==> src/rtl/meas_frontend.sv <==
// Phase-current measurement front end: ADC offset calibration, conversion to
// signed fixed point, and a one-deep holding register with overrun counting.
module meas_frontend #(
   parameter int D_WIDTH  = 19,
   parameter int Q_BITS   = 15,
   parameter int ADC_BITS = 12,
   parameter int CAL_LOG2 = 4
) (
   input  logic                clk,
   input  logic                rstb,
   input  logic                adc_valid,
   input  logic [ADC_BITS-1:0] adc_a,
   input  logic [ADC_BITS-1:0] adc_b,
   input  logic [D_WIDTH-1:0]  adc_angle,
   input  logic                cal_start,
   input  logic                ready_in,
   output logic [D_WIDTH-1:0]  currA_out,
   output logic [D_WIDTH-1:0]  currB_out,
   output logic [D_WIDTH-1:0]  currC_out,
   output logic [D_WIDTH-1:0]  angle_out,
   output logic                valid_out,
   output logic                cal_done,
   output logic [7:0]          overrun_cnt
);

   localparam int ACC_W = ADC_BITS + CAL_LOG2;
   localparam int SHIFT = Q_BITS - ADC_BITS + 1;
   localparam int EXT_W = D_WIDTH - ADC_BITS - 1;
   localparam logic [ADC_BITS-1:0] OFF_RST = {1'b1, {(ADC_BITS-1){1'b0}}};

   typedef enum logic [1:0] {
      S_IDLE,
      S_CAL,
      S_RUN
   } state_t;

   state_t              r_state;
   logic [ACC_W-1:0]    r_acc_a;
   logic [ACC_W-1:0]    r_acc_b;
   logic [CAL_LOG2-1:0] r_cnt;
   logic [ADC_BITS-1:0] r_off_a;
   logic [ADC_BITS-1:0] r_off_b;

   logic [ACC_W-1:0]    w_acc_a_nxt;
   logic [ACC_W-1:0]    w_acc_b_nxt;
   logic [ADC_BITS:0]   w_diff_a;
   logic [ADC_BITS:0]   w_diff_b;
   logic [D_WIDTH-1:0]  w_curr_a;
   logic [D_WIDTH-1:0]  w_curr_b;
   logic [D_WIDTH-1:0]  w_curr_c;
   logic                w_xfer;

   assign w_acc_a_nxt = r_acc_a + ACC_W'(adc_a);
   assign w_acc_b_nxt = r_acc_b + ACC_W'(adc_b);

   // Zero-extend both operands one bit so the difference is a proper signed value.
   assign w_diff_a = {1'b0, adc_a} - {1'b0, r_off_a};
   assign w_diff_b = {1'b0, adc_b} - {1'b0, r_off_b};
   assign w_curr_a = {{EXT_W{w_diff_a[ADC_BITS]}}, w_diff_a} << SHIFT;
   assign w_curr_b = {{EXT_W{w_diff_b[ADC_BITS]}}, w_diff_b} << SHIFT;
   assign w_curr_c = -(w_curr_a + w_curr_b);

   assign w_xfer = valid_out & ready_in;

   always_ff @(posedge clk or negedge rstb) begin
      if (!rstb) begin
         r_state     <= S_IDLE;
         r_acc_a     <= '0;
         r_acc_b     <= '0;
         r_cnt       <= '0;
         r_off_a     <= OFF_RST;
         r_off_b     <= OFF_RST;
         currA_out   <= '0;
         currB_out   <= '0;
         currC_out   <= '0;
         angle_out   <= '0;
         valid_out   <= 1'b0;
         cal_done    <= 1'b0;
         overrun_cnt <= '0;
      end else if (cal_start) begin
         // Restart from any state; the held sample is dropped but overruns are kept.
         r_state   <= S_CAL;
         r_acc_a   <= '0;
         r_acc_b   <= '0;
         r_cnt     <= '0;
         valid_out <= 1'b0;
         cal_done  <= 1'b0;
      end else begin
         case (r_state)
            S_IDLE: ;
            S_CAL: begin
               if (adc_valid) begin
                  r_acc_a <= w_acc_a_nxt;
                  r_acc_b <= w_acc_b_nxt;
                  r_cnt   <= r_cnt + CAL_LOG2'(1);
                  if (r_cnt == '1) begin
                     r_off_a  <= w_acc_a_nxt[ACC_W-1 -: ADC_BITS];
                     r_off_b  <= w_acc_b_nxt[ACC_W-1 -: ADC_BITS];
                     r_state  <= S_RUN;
                     cal_done <= 1'b1;
                  end
               end
            end
            S_RUN: begin
               if (adc_valid) begin
                  currA_out <= w_curr_a;
                  currB_out <= w_curr_b;
                  currC_out <= w_curr_c;
                  angle_out <= adc_angle;
                  valid_out <= 1'b1;
                  if (valid_out && !ready_in && overrun_cnt != 8'hFF) begin
                     overrun_cnt <= overrun_cnt + 8'd1;
                  end
               end else if (w_xfer) begin
                  valid_out <= 1'b0;
               end
            end
            default: begin
               r_state   <= S_IDLE;
               valid_out <= 1'b0;
               cal_done  <= 1'b0;
            end
         endcase
      end
   end

endmodule
==> config.mk <==
export PLATFORM = ihp-sg13g2
export DESIGN_NAME = meas_frontend
export DESIGN_NICKNAME = d
export VERILOG_FILES = /design/src/rtl/meas_frontend.sv
export SDC_FILE = /design/constraint.sdc
export NUM_CORES = 1
export LEC_CHECK = 0
export BUFFER_PORTS_ARGS = -buffer_cell sg13g2_buf_2
export CAP_MARGIN = 40
export CORE_UTILIZATION = 50
export CTS_CLUSTER_SIZE = 8
export DETAILED_ROUTE_END_ITERATION = 10
export PLACE_DENSITY = 0.87
export SLEW_MARGIN = 20
export SYNTH_ARGS = -nofsm -noshare
export SYNTH_HDL_FRONTEND = slang
export SYNTH_SLANG_ARGS = --single-unit
==> constraint.sdc <==
create_clock -name clk -period 2.65 [get_ports clk]
set_input_delay 0.3975 -clock clk [delete_from_list [all_inputs] [get_ports clk]]
set_output_delay 0.3975 -clock clk [all_outputs]
set_load 0.005 [all_outputs]
==> run_results.csv <==
group,metric,value,unit
status,status,"complete, but fails checks",
status,violations,"max-fanout violations, negative setup slack",
synthesis,avgSynthCellArea,15.2,µm²
setup_path,slowest_delay,210,ps
route,drt_iter0_drc,507,
setup_path,cpMaxStageDelayCell,"a22oi_1",
clocking,clkSinkCount,130,
setup_path,critPathBufInv,2,
sta,relSlewSlack,79.3,%
setup_path,required,2890,ps
die,taps,0,
sta,tns,-6.06,ps
global_route,antenna_found_initial,0,
sta,fin_crit_sh,100,%
finish,fillers,1450,
synthesis,yosys_warnings,1,
route,wl_per_cell,23.9,µm
sta,fanout_violations,1,
hold_path,min_path_type,"input port to flip-flop",
clocking,clock_path_buffers,3,
setup_path,worst-r2r-setup-slack,-6,ps
die,fp.dieW,209,µm
placed_design,io_buffers,121,
finish,syn2layout_area_growth,23.2,%
hold_path,hold_start,"adc_angle[12]",
setup_path,r2r_start,"r_off_b[0]",
setup_path,crit_cells,17,
hold_path,holdPathEnd,"angle_out[12]",
route,vias,7714,
setup_path,critPathMaxFanout,6,
sta,timing.final.crit_period,2660,ps
route,vias_per_cell,5.95,
die,design.core.area,29600,µm²
power,total_power,0.00610,W
global_route,grt_max_degree,17,
clocking,cts_inserted_buffers,49,
setup_path,critPathCaptureType,"flip-flop",
synthesis,synth-seq-cells,130,
sta,report.final.setup_viol,1,
hold_path,hold_depth,2,
finish,drive_above_1_share,15.6,%
finish,nets,1344,
synthesis,syn-instance-count,997,
die,dieArea,43700,µm²
power,vdd_ir_drop_max,0.00513,V
route,first_pass_iters,5,
route,postRouteAntennaNets,0,
global_route,grtUsageTotal,9.27,%
synthesis,ys_dominant_reg_cell,"dfrbpq_1",
route,drc,0,
setup_path,critPathTopFamily,"simple AND/OR/NAND/NOR gates",
sta,clock.fmax,0.376,GHz
sta,setup_ws,-6.06,ps
synthesis,ys_seq_area_share,42.1,%
power,power_density,327,nW/µm²
setup_path,r2r-end,"currC_out[17]",
setup_path,cp_data_arrival_time,2900,ps
die,die_h,209,µm
sta,final-hold-violation-count,0,
sta,rsz0062_at_grt,"true",
setup_path,cp-start-kind,"flip-flop",
finish,final_common_cell,"buf_1",
clocking,clkLatencyLatePin,370,ps
clocking,cts_tree,"built",
power,p_leak,818,nW
global_route,grt_pass1_vias,7600,
clocking,root_buffer,"buf_8",
synthesis,syn-cell-area,15100,µm²
setup_path,path_cells,"nor2b_2, buf_1, a221oi_1, a21oi_1, a21o_1, nand4_1, and4_1, o21ai_1, a22oi_1, buf_1, nand3b_1, and4_1, or3_2, a221oi_1, nor4_2, o21ai_1, nand4_1",
die,rows,45,
finish,antenna_cells_inserted,0,
synthesis,ys_types,37,
setup_path,path_class,"flip-flop to flip-flop",
global_route,grt_pass1_wl,48.4,mm
clocking,htree_levels,5,
placed_design,place_hpwl,23.6,mm
sta,drv_slew,0,
die,initial_core_util,51.2,%
sta,worstMarginPinSlew,519,ps
clocking,clk_pin_slew_worst_paths,20,ps
finish,mostFrequentLayoutCells,"184 x buf_1, 133 x buf_2, 129 x dfrbpq_1",
route,wirelength,30.9,mm
sta,fin_skew,11.4,ps
global_route,grt-ovfl-total,0,
placed_design,gp_congestion,0.547,
die,pin_count,134,
run,max-cap-violations,0,
setup_path,reg2reg_depth,17,
## flip-flops by register name, indices dropped and copies added (netlist names)
signal       count
angle_out       19
r_acc_a         16
r_acc_b         16
currC_out       14
currA_out       13
currB_out       13
r_off_a         12
r_off_b         12
overrun_cnt      8
r_cnt            4
cal_done         1
r_state          1
valid_out        1
## power breakdown
part	switching (W)	internal, W
combinational	0.000380	0.000325
sequential	0.0000650	0.00282
clock	0.000725	0.00179
## through the flow
stage	cells	setup WS, ps	util [%]	area, µm²	hold WS, ps
after CTS	1286	32.6	62.8	18500	185
after floorplan	1008	-69.5	-	15200	270
after global placement	1235	-80.2	57.6	17000	271
final	1296	-6.06	63.1	18600	215
after global routing	1296	-242	63.1	18600	175
after detailed placement	1235	-193	57.6	17000	275
## cell type report
cell class	instances	area, µm²	area share [%]
multi-input cells	755	7950	42.6
clock inverters	2	10.9	0.0584
clock buffers	49	1500	8.07
repair buffers	318	2570	13.8
tie cells	12	87.1	0.467
flip-flops and latches	130	6370	34.2
inverters	30	163	0.876
## timing repair
action / CTS / global route
endpoints found under the hold margin: 0 / 0
hold buffers: 0 / 0
setup buffers: 0 / 10
gates resized for setup: 0 / 7
setup endpoints to repair: 0 / 12
## how the worst max path moves through the flow
stage | from | endpoint | slack (ps)
floorplan | adc_a[0] | currC_out[15] | -70
global placement | adc_a[0] | currC_out[17] | -80
detailed placement | adc_a[0] | currC_out[17] | -190
CTS | r_off_a[1] | currC_out[15] | 30
global route | r_off_a[1] | currC_out[17] | -240
finish | r_off_b[0] | currC_out[17] | -6
## Yosys cell counts (2+ instances only)
| cell | n | area share [%] |
|---|---|---|
| a22oi_1 | 5 | 0.36 |
| o21ai_1 | 101 | 6.1 |
| nor3_1 | 10 | 0.60 |
| xnor2_1 | 104 | 10 |
| a21oi_1 | 43 | 2.6 |
| nor2b_1 | 15 | 0.90 |
| mux2_1 | 29 | 3.5 |
| and2_1 | 22 | 1.3 |
| or4_1 | 2 | 0.19 |
| buf_2 | 5 | 0.30 |
| a221oi_1 | 24 | 2.3 |
| nor3_2 | 4 | 0.43 |
| nor2b_2 | 2 | 0.17 |
| a21oi_2 | 2 | 0.19 |
| a21o_1 | 11 | 0.92 |
| and4_1 | 6 | 0.58 |
| buf_4 | 2 | 0.19 |
| nand2_1 | 119 | 5.7 |
| nand4_1 | 5 | 0.36 |
| inv_1 | 30 | 1.1 |
| nand3_1 | 20 | 1.2 |
| or3_1 | 8 | 0.67 |
| nor4_1 | 2 | 0.14 |
| nor2_1 | 115 | 5.5 |
| xor2_1 | 48 | 4.6 |
| and3_1 | 4 | 0.34 |
| nand3b_1 | 8 | 0.67 |
| nor4_2 | 3 | 0.43 |
| buf_8 | 2 | 0.31 |
| dfrbpq_1 | 130 | 42 |
| or2_1 | 17 | 1.0 |
| nand2b_1 | 24 | 1.4 |
| buf_1 | 71 | 3.4 |
## cell families after synthesis
kind of cell	count (synthesis)	share of synthesized area, %
multiplexers	29	3.48
buffers and inverters	111	5.58
flip-flops	130	42.1
AND/OR/NAND/NOR	387	21.8
XOR/XNOR	152	14.6
other	1	0.0479
AO/OA/AOI/OAI	187	12.5
## layer usage
layer	GRT usage, %	wire length, µm	vias to the layer above
Metal4	0.140	1270	2
Metal5	0	2	-
Metal3	14.0	12900	237
Metal1	-	-	3989
Metal2	24.1	16800	3486
Note: power is estimated with default switching activity, not from simulation.
